[src/rtl/dmem_access_ctrl.sv]
// Arbiter and wait-state sequencer for the MEM-stage data memory. The pipeline and a
// loader/debug port share one single-port memory; each access occupies WAIT_STATES+1 cycles.
module dmem_access_ctrl #(
    parameter int ADDR_W       = 32,
    parameter int DATA_W       = 32,
    parameter int WAIT_STATES  = 2,
    parameter int STARVE_LIMIT = 4
) (
    input  logic              clk,
    input  logic              reset,
    input  logic              pipe_memread,
    input  logic              pipe_memwrite,
    input  logic [ADDR_W-1:0] pipe_address,
    input  logic [DATA_W-1:0] pipe_write_data,
    output logic              pipe_stall,
    output logic [DATA_W-1:0] pipe_read_data,
    input  logic              ld_req,
    input  logic              ld_we,
    input  logic [ADDR_W-1:0] ld_addr,
    input  logic [DATA_W-1:0] ld_wdata,
    output logic              ld_gnt,
    output logic              ld_done,
    output logic [DATA_W-1:0] ld_rdata,
    output logic [ADDR_W-1:0] mem_address,
    output logic [DATA_W-1:0] mem_write_data,
    output logic              mem_memread,
    output logic              mem_memwrite,
    input  logic [DATA_W-1:0] mem_read_data,
    output logic              busy
);

    localparam int            SW         = (STARVE_LIMIT > 1) ? $clog2(STARVE_LIMIT + 1) : 1;
    localparam logic [SW-1:0] STARVE_MAX = SW'(STARVE_LIMIT);
    localparam logic [3:0]    WAIT_LOAD  = 4'(WAIT_STATES);
    localparam bit            AGING      = (STARVE_LIMIT != 0);

    typedef enum logic [1:0] {S_IDLE, S_BUSY, S_RESP} state_t;

    state_t            r_state;
    logic [3:0]        r_wait;
    logic [SW-1:0]     r_starve;
    logic              r_owner_ld;
    logic              r_we;
    logic [ADDR_W-1:0] r_addr;
    logic [DATA_W-1:0] r_wdata;
    logic [DATA_W-1:0] r_pipe_rdata;
    logic [DATA_W-1:0] r_ld_rdata;

    logic w_pipe_act;
    logic w_starved;
    logic w_ld_win;

    assign w_pipe_act = pipe_memread | pipe_memwrite;
    assign w_starved  = AGING & (r_starve == STARVE_MAX);
    // Loader takes the memory when the pipeline is quiet or has beaten it too often in a row.
    assign w_ld_win   = ld_req & (~w_pipe_act | w_starved);

    assign pipe_stall     = w_pipe_act & ~((r_state == S_RESP) & ~r_owner_ld);
    assign ld_gnt         = reset & (r_state == S_IDLE) & w_ld_win;
    assign ld_done        = (r_state == S_RESP) & r_owner_ld;
    assign mem_memread    = (r_state == S_BUSY) & ~r_we;
    assign mem_memwrite   = (r_state == S_BUSY) & r_we;
    assign mem_address    = r_addr;
    assign mem_write_data = r_wdata;
    assign busy           = (r_state != S_IDLE);
    assign pipe_read_data = r_pipe_rdata;
    assign ld_rdata       = r_ld_rdata;

    always_ff @(posedge clk or negedge reset) begin
        if (!reset) begin
            r_state      <= S_IDLE;
            r_wait       <= '0;
            r_starve     <= '0;
            r_owner_ld   <= 1'b0;
            r_we         <= 1'b0;
            r_addr       <= '0;
            r_wdata      <= '0;
            r_pipe_rdata <= '0;
            r_ld_rdata   <= '0;
        end else begin
            if (!ld_req) r_starve <= '0;
            case (r_state)
                S_IDLE: begin
                    if (w_pipe_act | ld_req) begin
                        r_owner_ld <= w_ld_win;
                        r_addr     <= w_ld_win ? ld_addr  : pipe_address;
                        r_wdata    <= w_ld_win ? ld_wdata : pipe_write_data;
                        r_we       <= w_ld_win ? ld_we    : pipe_memwrite;
                        r_wait     <= WAIT_LOAD;
                        r_state    <= S_BUSY;
                        if (w_ld_win)
                            r_starve <= '0;
                        else if (ld_req && r_starve != STARVE_MAX)
                            r_starve <= r_starve + SW'(1);
                    end
                end
                S_BUSY: begin
                    if (r_wait == 4'd0) begin
                        if (!r_we) begin
                            if (r_owner_ld) r_ld_rdata   <= mem_read_data;
                            else            r_pipe_rdata <= mem_read_data;
                        end
                        r_state <= S_RESP;
                    end else begin
                        r_wait <= r_wait - 4'd1;
                    end
                end
                S_RESP:  r_state <= S_IDLE;
                default: r_state <= S_IDLE;
            endcase
        end
    end

endmodule

[config.mk]
export PLATFORM = asap7
export DESIGN_NAME = dmem_access_ctrl
export DESIGN_NICKNAME = d
export VERILOG_FILES = /design/src/rtl/dmem_access_ctrl.sv
export SDC_FILE = /design/constraint.sdc
export NUM_CORES = 1
export LEC_CHECK = 0
export BUFFER_PORTS_ARGS = -buffer_cell BUFx4_ASAP7_75t_R
export CAP_MARGIN = 20
export CORE_UTILIZATION = 56
export CORNER = BC
export CTS_BUF_LIST = BUFx8_ASAP7_75t_R
export CTS_CLUSTER_SIZE = 12
export DETAILED_ROUTE_END_ITERATION = 10
export PLACE_DENSITY_LB_ADDON = 0.3
export SYNTH_ARGS = -nofsm -noshare
export SYNTH_HDL_FRONTEND = slang
export SYNTH_SLANG_ARGS = --single-unit
[constraint.sdc]
# times in ps, capacitances in fF
create_clock -name clk -period 520 [get_ports clk]
set_input_delay 78 -clock clk [delete_from_list [all_inputs] [get_ports clk]]
set_output_delay 78 -clock clk [all_outputs]
set_load 1 [all_outputs]
; ---- Word level (Yosys, flattened, before mapping)
; Index checks and enable logic that the tools add are counted.
; W data, S select, Z words.
[totals]
register_bits = 139
in_bits = 166
output_inout_bits = 134
elab_cells = 57
[op_classes]
add_sub_neg = 2
n_eq_ne = 7
mux = 14
bitwise = 15
reduce_logical = 10
[op_table]
columns = cell, count
row1 = $mux W32, 2
row2 = $mux W3, 5
row3 = $and A1 B1 Y1, 8
row4 = $mux W4, 2
row5 = $pmux W4 S2, 1
row6 = $reduce_and A4 Y1, 2
row7 = $logic_not A4 Y1, 1
row8 = $mux W2, 2
row9 = $ne A2 B1 Y1 const B, 2
row10 = $not A1 Y1, 4
row11 = $pmux W2 S2, 1
row12 = $reduce_and A2 Y1, 2
row13 = $reduce_bool A2 Y1, 2
row14 = $sub A4 B1 Y4 const B, 1
row15 = $add A3 B1 Y3 const B, 1
row16 = $eq A3 B3 Y1 const B, 1
row17 = $ne A3 B3 Y1 const B, 1
row18 = $or A1 B1 Y1, 3
row19 = $reduce_and A3 Y1, 1
row20 = $eq A2 B1 Y1 const B, 1
row21 = $eq A2 B2 Y1 const B, 1
row22 = $logic_not A2 Y1, 1
row23 = $ne A2 B2 Y1 const B, 1
row24 = $logic_and A1 B1 Y1, 1
row25 = $mux W1, 1

; ---- Longest topological paths before layout
; Gate-level depths: netlist of run 1.
[logic_depth]
word_depth = 7
mapped_depth = 6
mapped_depth_nobuf = 5

; ---- Worst setup path after synthesis of run 1
; OpenSTA, ideal clock, no wires.
[synth_path]
kind = in2out
startpoint = in ld_req
endpoint = out ld_gnt
arrival_time_ps = 176.0
required_time_ps = 442.0
setup_slack_ps = 266.0
path_stages = 5
path_buffers = 2
cell_sequence = AND2x2 > AO32x1 > BUFx3 > BUFx2 > AND3x1
[synth_via]
elab_chain_cells = 2
[synth_lines]
columns = item, line_no
row1 = from (decl), 17  ; input logic ld_req,
row2 = $and A1 B1 Y1, 56  ; assign w_ld_win = ld_req & (~w_pipe_act | w_starved);
row3 = $and A1 B1 Y1, 59  ; assign ld_gnt = reset & (r_state == S_IDLE) & w_ld_win;
row4 = to (decl), 21  ; output logic ld_gnt,
; Every way passes these cells.

; ---- Final worst setup path of run 1
[layout_path]
startpoint = reg r_starve[0]
endpoint = out ld_gnt
[layout_via]
elab_chain_cells = 4
[layout_lines]
columns = item, line_no
row1 = from (decl), 41  ; logic [SW-1:0] r_starve;
row2 = from (signal assigned), 94  ; r_starve <= r_starve + SW'(1);
row3 = $eq A3 B3 Y1, 54  ; assign w_starved = AGING & (r_starve == STARVE_MAX);
row4 = $or A1 B1 Y1, 56
row5 = $and A1 B1 Y1, 56
row6 = $and A1 B1 Y1, 59
; Every way passes these cells.

==> results of run 1 <==
metal layers:
metal	global-route usage (%)	part of all wire (%)	vias up	wire [um]
M1	-	-	2912	-
M2	26.3	31	4072	749
M3	22.7	44	712	1080
M4	7.58	17	185	425
M5	5.81	7.5	2	183
M6	0	0	0	0
M7	0	0	-	0
area by class of cell:
type                    count  area (um^2)
clock buffers              18         3.15
clock inverters            14         1.36
fillers                   849         36.4
inverters                 142         6.21
multi-input cells         367         37.5
flip-flops and latches    139         52.7
well taps                  98         2.86
tie cells                 139         6.08
repair buffers            302         30.9
cell families (layout without fill, tap and decap cells):
| logic type | Yosys count | in the layout | synth area share (%) |
|---|---|---|---|
| AO/OA/AOI/OAI | 208 | 208 | 22.7 |
| buffers and inverters | 185 | 476 | 10.8 |
| other | 1 | 139 | 0.0432 |
| flip-flops | 139 | 139 | 52.1 |
| AND/OR/NAND/NOR | 159 | 159 | 14.3 |
Yosys cell counts (2+ instances only):
library cell	instances
INVx1	142
DFFASRHQNx1	139
AO21x1	90
AND2x2	70
NOR2x1	66
OA22x2	64
AO21x2	40
BUFx2	28
BUFx12f	8
BUFx3	7
AND3x1	6
OR3x1	5
AND4x1	3
AO32x1	3
NAND2x1	3
OA211x2	3
AND5x2	2
AO221x1	2
OA21x2	2
OAI21x1	2
final timing paths:
| check | start | to | slack, ps |
|---|---|---|---|
| min in group clk | r_wait[3] | r_wait[3] | 43 |
| worst max-delay path | r_starve[0] | ld_gnt | 190 |
| max in group asynchronous | reset | ld_rdata[30] | 367 |
| worst min register to register | r_wait[3] | r_wait[3] | 43 |
| worst max register to register | r_state[1] | r_we | 224 |
| worst min-delay path | reset | ld_rdata[16] | 42 |
power groups by stage:
stage,combinational [W],sequential (W),clock (W)
after floorplan,0.000743,0.000785,0
after global placement,0.00117,0.000796,0
after detailed placement,0.00118,0.000802,0
after CTS,0.00118,0.000793,0.000339
after global routing,0.00123,0.000802,0.000352
final,0.00118,0.000793,0.000338
state kept, by name, indices dropped and copies added, names as in the netlist:
name	flops
r_wait	4
r_we	1
mem_address	32
r_state	2
r_starve	3
mem_write_data	32
pipe_read_data	32
ld_rdata	32
r_owner_ld	1
worst max-delay path: stages (launching register included):
cell,delay [ps]
DFFASRHQNx1,55
AND2x2,23
AO32x1,22
BUFx3,47
AND3x1,29
BUFx4,19
metrics by stage:
stage                     std cells  worst slack (ps)
after CTS                      1219               191
after global routing           1219               183
after detailed placement       1187               204
after floorplan                 830               266
after global placement         1187               204
final                          1219               190
==> flow_summary.ini, run 1 <==
[cts]
cts_sinks = 139
ctsResizeCount = 0
htreeDepth = 4
postCtsSetupBuffers = 0
root_buffer = BUFx8
clkTransAtPathRegs_ps = 13
clock_latency_ps = 47
cts-buffers-inserted = 17
cts_tree = built
clock_path_buffers = 2
ctsHoldBuffers = 0

[run_status]
status = finished clean

[die]
start_util_pct = 57.1
coreArea_um2 = 177
die_h_um = 15.4
ios = 300
dieArea_um2 = 238
row_count = 49
die_w_um = 15.4

[synth]
yosysTopAreaCellShare_pct = 52.1
netlist_instances = 692
synthFlopType = DFFASRHQNx1
synthesis.area_um2 = 101
synth-seq-area-share_pct = 52.1
ys_types = 27
synth_seq_cells = 139
ys_warn_count = 1
synthArstFlopShare_pct = 100
synth_area_leaders = DFFASRHQNx1 (52%), OA22x2 (9.2%), AO21x1 (7.8%)
synth_top_area_cell = DFFASRHQNx1
syn_area_per_cell_um2 = 0.146

[sta]
fin_crit_sh_pct = 63.4
maxSlewViolCount = 0
fmax_mhz = 3030
setup_tns_ps = 0
max_slew_margin_pct = 20.9
hold_viol = 0
finalCriticalPeriod_ps = 330
rsz0062_at_grt = false
worst_pin_slew_ps = 253
setup_violations = 0
holdWs_ps = 42.4
clock_skew_ps = 2.79

[power_and_ir_drop]
ir_drop_mv = 5.09
pwr-share-comb_pct = 51.1
pwr-share-seq_pct = 34.2
p_int_w = 0.00158
p_sw_share_pct = 31.7
pwr_density_cell_nw_per_um2 = 16400
power_switching_w = 0.000734
p_leak_nw = 71.5
clkPwrFrac_pct = 14.6
finalPower_w = 0.00231

[cells_and_area]
mostFrequentLayoutCell = BUFx4
syn_to_final_growth_pct = 39.1
nNetsFinal = 1274
final_cell_area_um2 = 141
fin_util_pct = 79.4
mostFrequentLayoutCells = BUFx4 (299), INVx1 (142), DFFASRHQNx1 (139), TIEHIx1 (139), AO21x1 (90)
final_layout_size_suffix_gt1_share_pct = 46.2
antenna_cells = 0

[grt]
grt_pass1_wl_mm = 3.82
grt_start_max_net_pins = 88
gr-usage-all-layers_pct = 12.5
grt_pass1_vias = 7458
grt-ovfl-total = 0

[drt]
dr.pass1.iters = 4
num_vias = 7883
vias_per_cell = 6.47
routedWlPerCell_um = 2.00
routed_wl_mm = 2.44
drc = 0
drt_iter0_markers = 174
final_antenna_net_count = 0

[placed_design]
dp_hpwl_mm = 1.81
port_buffers = 299
dpl_cell_area_um2 = 136
gp_routability_congestion = 0.572

[setup_path]
critPathLaunchType = register
crit_arrival_ps = 252
cp_max_fo = 67
critical_path_required_ps = 442
end_kind = output port
reg2regPathDepth = 5
crit_type = reg2out

[hold_path]
hp-class = in2async

[job]
cap_violations = 0
No activity file was read; power rests on OpenSTA's default activity.
==> inputs of run 2 (changes only) <==
--- a/config.mk
+++ b/config.mk
@@ -7,7 +7,7 @@
 export LEC_CHECK = 0
 export BUFFER_PORTS_ARGS = -buffer_cell BUFx4_ASAP7_75t_R
 export CAP_MARGIN = 20
-export CORE_UTILIZATION = 56
+export CORE_UTILIZATION = 47
 export CORNER = BC
 export CTS_BUF_LIST = BUFx8_ASAP7_75t_R
 export CTS_CLUSTER_SIZE = 12
==> constraint.sdc (replaced) <==
# times in ps, capacitances in fF
create_clock -name clk -period 290 [get_ports clk]
set_input_delay 43.5 -clock clk [delete_from_list [all_inputs] [get_ports clk]]
set_output_delay 43.5 -clock clk [all_outputs]
set_load 1 [all_outputs]
==> flow_summary.ini, run 2 (synthesized netlist as in run 1, its figures left out) <==
[sta]
maxSlewViolCount = 0
rsz0062_at_grt = false
clock_skew_ps = 3.90
fmax_mhz = 4180
holdWs_ps = 13.4
finalCriticalPeriod_ps = 239
worst_pin_slew_ps = 188
hold_viol = 0
fin_crit_sh_pct = 82.6
max_slew_margin_pct = 41.3
setup_tns_ps = 0
setup_violations = 0

[cts]
ctsHoldBuffers = 0
cts_sinks = 139
postCtsSetupBuffers = 0
clock_latency_ps = 48
clock_path_buffers = 2
root_buffer = BUFx8
htreeDepth = 4
cts_tree = built
clkTransAtPathRegs_ps = 14
cts-buffers-inserted = 17
ctsResizeCount = 0

[drt]
drc = 0
num_vias = 7869
dr.pass1.iters = 4
routed-wl-m3_mm = 1.06
routedWlPerCell_um = 2.02
final_antenna_net_count = 0
drt_iter0_markers = 176
routed_wl_mm = 2.50
wl_m4_um = 380
drt-m2-wl_um = 865
vias_per_cell = 6.34

[die]
start_util_pct = 47.4
row_count = 54
coreArea_um2 = 213
die_w_um = 16.7
die_h_um = 16.7
dieArea_um2 = 278
ios = 300

[setup_path]
cpLargestDelayFamily = flip-flops
critPathLaunchType = register
crit_arrival_ps = 196
critical_path_required_ps = 247
cp_slowest_cell = DFFASRHQNx1
end_kind = output port
cp_cell_sequence = AND2x2, INVx1, BUFx4
cp_max_fo = 12
crit_type = reg2out
cpPeakStageDelay_ps = 69
path_buf_inv = 2

[placed_design]
gp_routability_congestion = 0.557
dpl_cell_area_um2 = 138
port_buffers = 299
dp_hpwl_mm = 1.88

[run_status]
status = finished clean

[cells_and_area]
nNetsFinal = 1287
mostFrequentLayoutCell = BUFx4
regArea_um2 = 52.7
mostFrequentLayoutCells = BUFx4 (299), INVx1 (142), DFFASRHQNx1 (139), TIEHIx1 (139), AO21x1 (90)
multi_input_area_um2 = 37.5
n_fill_cell = 1123
final_layout_size_suffix_gt1_share_pct = 46.8
final_cell_area_um2 = 144
antenna_cells = 0
fin_util_pct = 67.3
syn_to_final_growth_pct = 41.9

[power_and_ir_drop]
p_leak_nw = 73.4
pwr_density_cell_nw_per_um2 = 29100
ir_drop_mv = 7.52

[grt]
grt_pass1_wl_mm = 3.89
gr-usage-all-layers_pct = 10.9
grt_pass1_vias = 7523
grt-ovfl-total = 0
grt_start_max_net_pins = 61

[hold_path]
hp-class = in2reg

[job]
cap_violations = 0
==> run 2: path summary, 6_finish.rpt <==
| kind | startpoint | to | slack [ps] | cells past startpoint |
|---|---|---|---|---|
| max | r_state[1] | busy | 51 | 3 |
| min | mem_read_data[28] | pipe_read_data[28] | 13 | 2 |
| max reg2reg | r_wait[0] | pipe_read_data[9] | 67 | 5 |
| min reg2reg | r_wait[3] | r_wait[3] | 42 | 1 |
| max in group asynchronous | reset | mem_write_data[18] | 211 | 2 |
| min in group asynchronous | reset | mem_address[2] | 18 | 2 |
==> run 2: where the power goes <==
part	internal (W)	switching [W]	total, W
combinational	0.00130	0.000819	0.00212
sequential	0.00122	0.000199	0.00142
clock	0.000305	0.000335	0.000640
total	0.00283	0.00135	0.00418
==> run 2: layout make-up <==
cell class | count | share of cell area, %
repair buffers | 315 | 22.6
clock inverters | 15 | 1.81
well taps | 108 | 2.19
multi-input cells | 367 | 26.1
inverters | 142 | 4.33
clock buffers | 17 | 2.07
flip-flops and latches | 139 | 36.7
tie cells | 139 | 4.23
==> run 2: per-stage QoR <==
step / setup slack (ps) / std cells / total power, W
2_1_floorplan: 89.4 / 830 / 0.00274
5_1_grt: 43.0 / 1242 / 0.00432
4_1_cts: 49.2 / 1242 / 0.00420
6_report: 50.6 / 1242 / 0.00418
3_5_place_dp: 72.8 / 1210 / 0.00356
3_3_place_gp: 76.1 / 1210 / 0.00354
==> run 2: layer usage <==
metal	global-route usage (%)	vias to the layer above	part of all wire (%)
M3	18.7	645	42
M5	5.61	2	7.8
M2	24.0	4092	35
M7	0	-	0
M6	0	0	0
M4	6.56	192	15
M1	-	2938	-
==> inputs of run 3 (changes only) <==
--- a/config.mk
+++ b/config.mk
@@ -5,9 +5,10 @@
 export SDC_FILE = /design/constraint.sdc
 export NUM_CORES = 1
 export LEC_CHECK = 0
+export ABC_AREA = 1
 export BUFFER_PORTS_ARGS = -buffer_cell BUFx4_ASAP7_75t_R
 export CAP_MARGIN = 20
-export CORE_UTILIZATION = 47
+export CORE_UTILIZATION = 48
 export CORNER = BC
 export CTS_BUF_LIST = BUFx8_ASAP7_75t_R
 export CTS_CLUSTER_SIZE = 12
==> constraint.sdc (replaced) <==
# times in ps, capacitances in fF
create_clock -name clk -period 200 [get_ports clk]
set_input_delay 30 -clock clk [delete_from_list [all_inputs] [get_ports clk]]
set_output_delay 30 -clock clk [all_outputs]
set_load 1 [all_outputs]
==> flow_summary.ini, run 3 <==
[run_status]
status = finished, violations left
failed_checks = setup timing

[synth]
synth-adder-area-share_pct = 0
yosys-top-cells-count = AOI21x1 (194), INVx1 (140), DFFASRHQNx1 (139)
synthSimpleGateAreaFrac_pct = 23.5
yosysMostFrequentCell = AOI21x1
synth_comb_area_leader = simple AND/OR/NAND/NOR gates
synth-compound-area-share_pct = 20.8
synthFlopType = DFFASRHQNx1
netlist_instances = 832
synth-seq-area-share_pct = 45.9
synth_seq_cells = 139
ys_types = 25
syn_area_per_cell_um2 = 0.138
synth_area_leaders = DFFASRHQNx1 (46%), AOI21x1 (20%), NOR2x1 (10%)
synth-xor-area-share_pct = 0.280
synthArstFlopShare_pct = 100
ys_warn_count = 1
yosysTopAreaCellShare_pct = 45.9
synth_top_area_cell = DFFASRHQNx1
synthesis.area_um2 = 115

[die]
die_w_um = 17.5
coreArea_um2 = 233
dieArea_um2 = 305
die_h_um = 17.5
start_util_pct = 49.3
row_count = 56
ios = 300

[sta]
holdWs_ps = 0.380
fin_ws_ps = -13.1
fmax_mhz = 4690
clock_skew_ps = 4.45
max_slew_margin_pct = 63.9
setup_violations = 7
finalCriticalPeriod_ps = 213
hold_viol = 0
setup_tns_ps = -27.2
worst_pin_slew_ps = 115
rsz0062_at_grt = true
fin_crit_sh_pct = 107
maxSlewViolCount = 0

[hold_path]
holdPathEnd = mem_write_data[17]
hp-class = in2reg
worstHoldStart = ld_wdata[17]
hold_depth = 3

[drt]
routed_wl_mm = 2.93
routedWlPerCell_um = 1.90
dr.pass1.iters = 4
drt_iter0_markers = 215
drc = 0
vias_per_cell = 6.05
final_antenna_net_count = 0
num_vias = 9327

[setup_path]
rrSetupSlack_ps = -6
r2r-start = r_state[0]
crit_type = reg2out
cp-startpoint = r_starve[1]
crit_arrival_ps = 183
end_kind = output port
reg2regPathDepth = 8
r2r-end = mem_write_data[14]
critical_path_required_ps = 170
critPathLaunchType = register
cp_max_fo = 2

[power_and_ir_drop]
pwr_density_cell_nw_per_um2 = 41000
finalPower_w = 0.00711
p_leak_nw = 97.7
ir_drop_mv = 12.6

[grt]
grt_pass1_wl_mm = 4.40
grt_start_max_net_pins = 140
grt-ovfl-total = 0
gr-usage-all-layers_pct = 11.2
grt_pass1_vias = 8867

[placed_design]
gp_routability_congestion = 0.567
dp_hpwl_mm = 1.98
port_buffers = 299

[cts]
cts_sinks = 139
cts-buffers-inserted = 17
htreeDepth = 4
clock_path_buffers = 2
clkTransAtPathRegs_ps = 15
cts_tree = built
clock_latency_ps = 49
root_buffer = BUFx8

[cells_and_area]
antenna_cells = 0
mostFrequentLayoutCells = BUFx4 (297), AOI21x1 (194), INVx1 (141)
nNetsFinal = 1583
mostFrequentLayoutCell = BUFx4
fin_util_pct = 74.6
syn_to_final_growth_pct = 51.3
n_fill_cell = 1098
final_layout_size_suffix_gt1_share_pct = 41.7

[job]
cap_violations = 0
[run 3: layer usage]
layer	share of wire, %	track usage, %	vias to the layer above	wire length (um)
M5	6.6	5.26	0	194
M6	0	0	0	0
M2	32	23.2	4879	931
M3	48	21.8	703	1410
M7	0	0	-	0
M1	-	-	3563	-
M4	14	5.41	182	398
[run 3: critical path: stages, from the launching register on]
cell	delay, ps
DFFASRHQNx1	45
NAND2x1	17
NOR2x1	13
OAI21x1	14
NOR2x1	12
AND2x2	18
BUFx6f	12
[run 3: per-stage QoR]
step                      instances  cell area, um^2  setup WS, ps
after floorplan                 970              121          10.1
after global placement         1363              154          5.10
after detailed placement       1363              154          3.87
after CTS                      1515              167         -12.0
after global routing           1542              174         -20.7
final                          1542              174         -13.1
[run 3: layout make-up]
class / count / area [um^2] / area share, %
multi-input combinational: 500 / 53.1 / 30.6
clock buffer: 17 / 2.97 / 1.71
timing repair buffer: 476 / 47.8 / 27.6
clock inverter: 15 / 1.21 / 0.697
sequential: 139 / 52.7 / 30.4
tap: 112 / 3.27 / 1.88
tie: 139 / 6.08 / 3.50
inverter: 144 / 6.37 / 3.67
[run 3: report_power, final]
part | internal, W | leakage, nW | switching, W | total [W]
sequential | 0.00188 | 16.8 | 0.000264 | 0.00215
combinational | 0.00217 | 77.4 | 0.00193 | 0.00410
clock | 0.000424 | 3.45 | 0.000443 | 0.000867
[run 3: kinds of logic after synthesis]
group / count (synthesis)
simple gates: 292
flops: 139
other cells: 1
xor+xnor: 2
compound gates: 206
buf+inv: 192
[run 3: how the worst max path moves through the flow]
stage                         to  slack [ps]  depth (start not counted)
after global placement    ld_gnt           5                          6
final                     ld_gnt         -13                          6
after CTS                 ld_gnt         -12                          6
after floorplan           ld_gnt          10                          6
after global routing      ld_gnt         -21                          6
after detailed placement  ld_gnt           4                          6
[run 3: repair_timing]
action                                 in CTS  in global routing
gates cloned                                1                  7
setup endpoints to repair                   5                 56
hold buffers                              110                 11
endpoints found under the hold margin     118                 12
pin swaps                                   6                 27
setup buffers                               9                  9
gates resized for setup                    10                 52
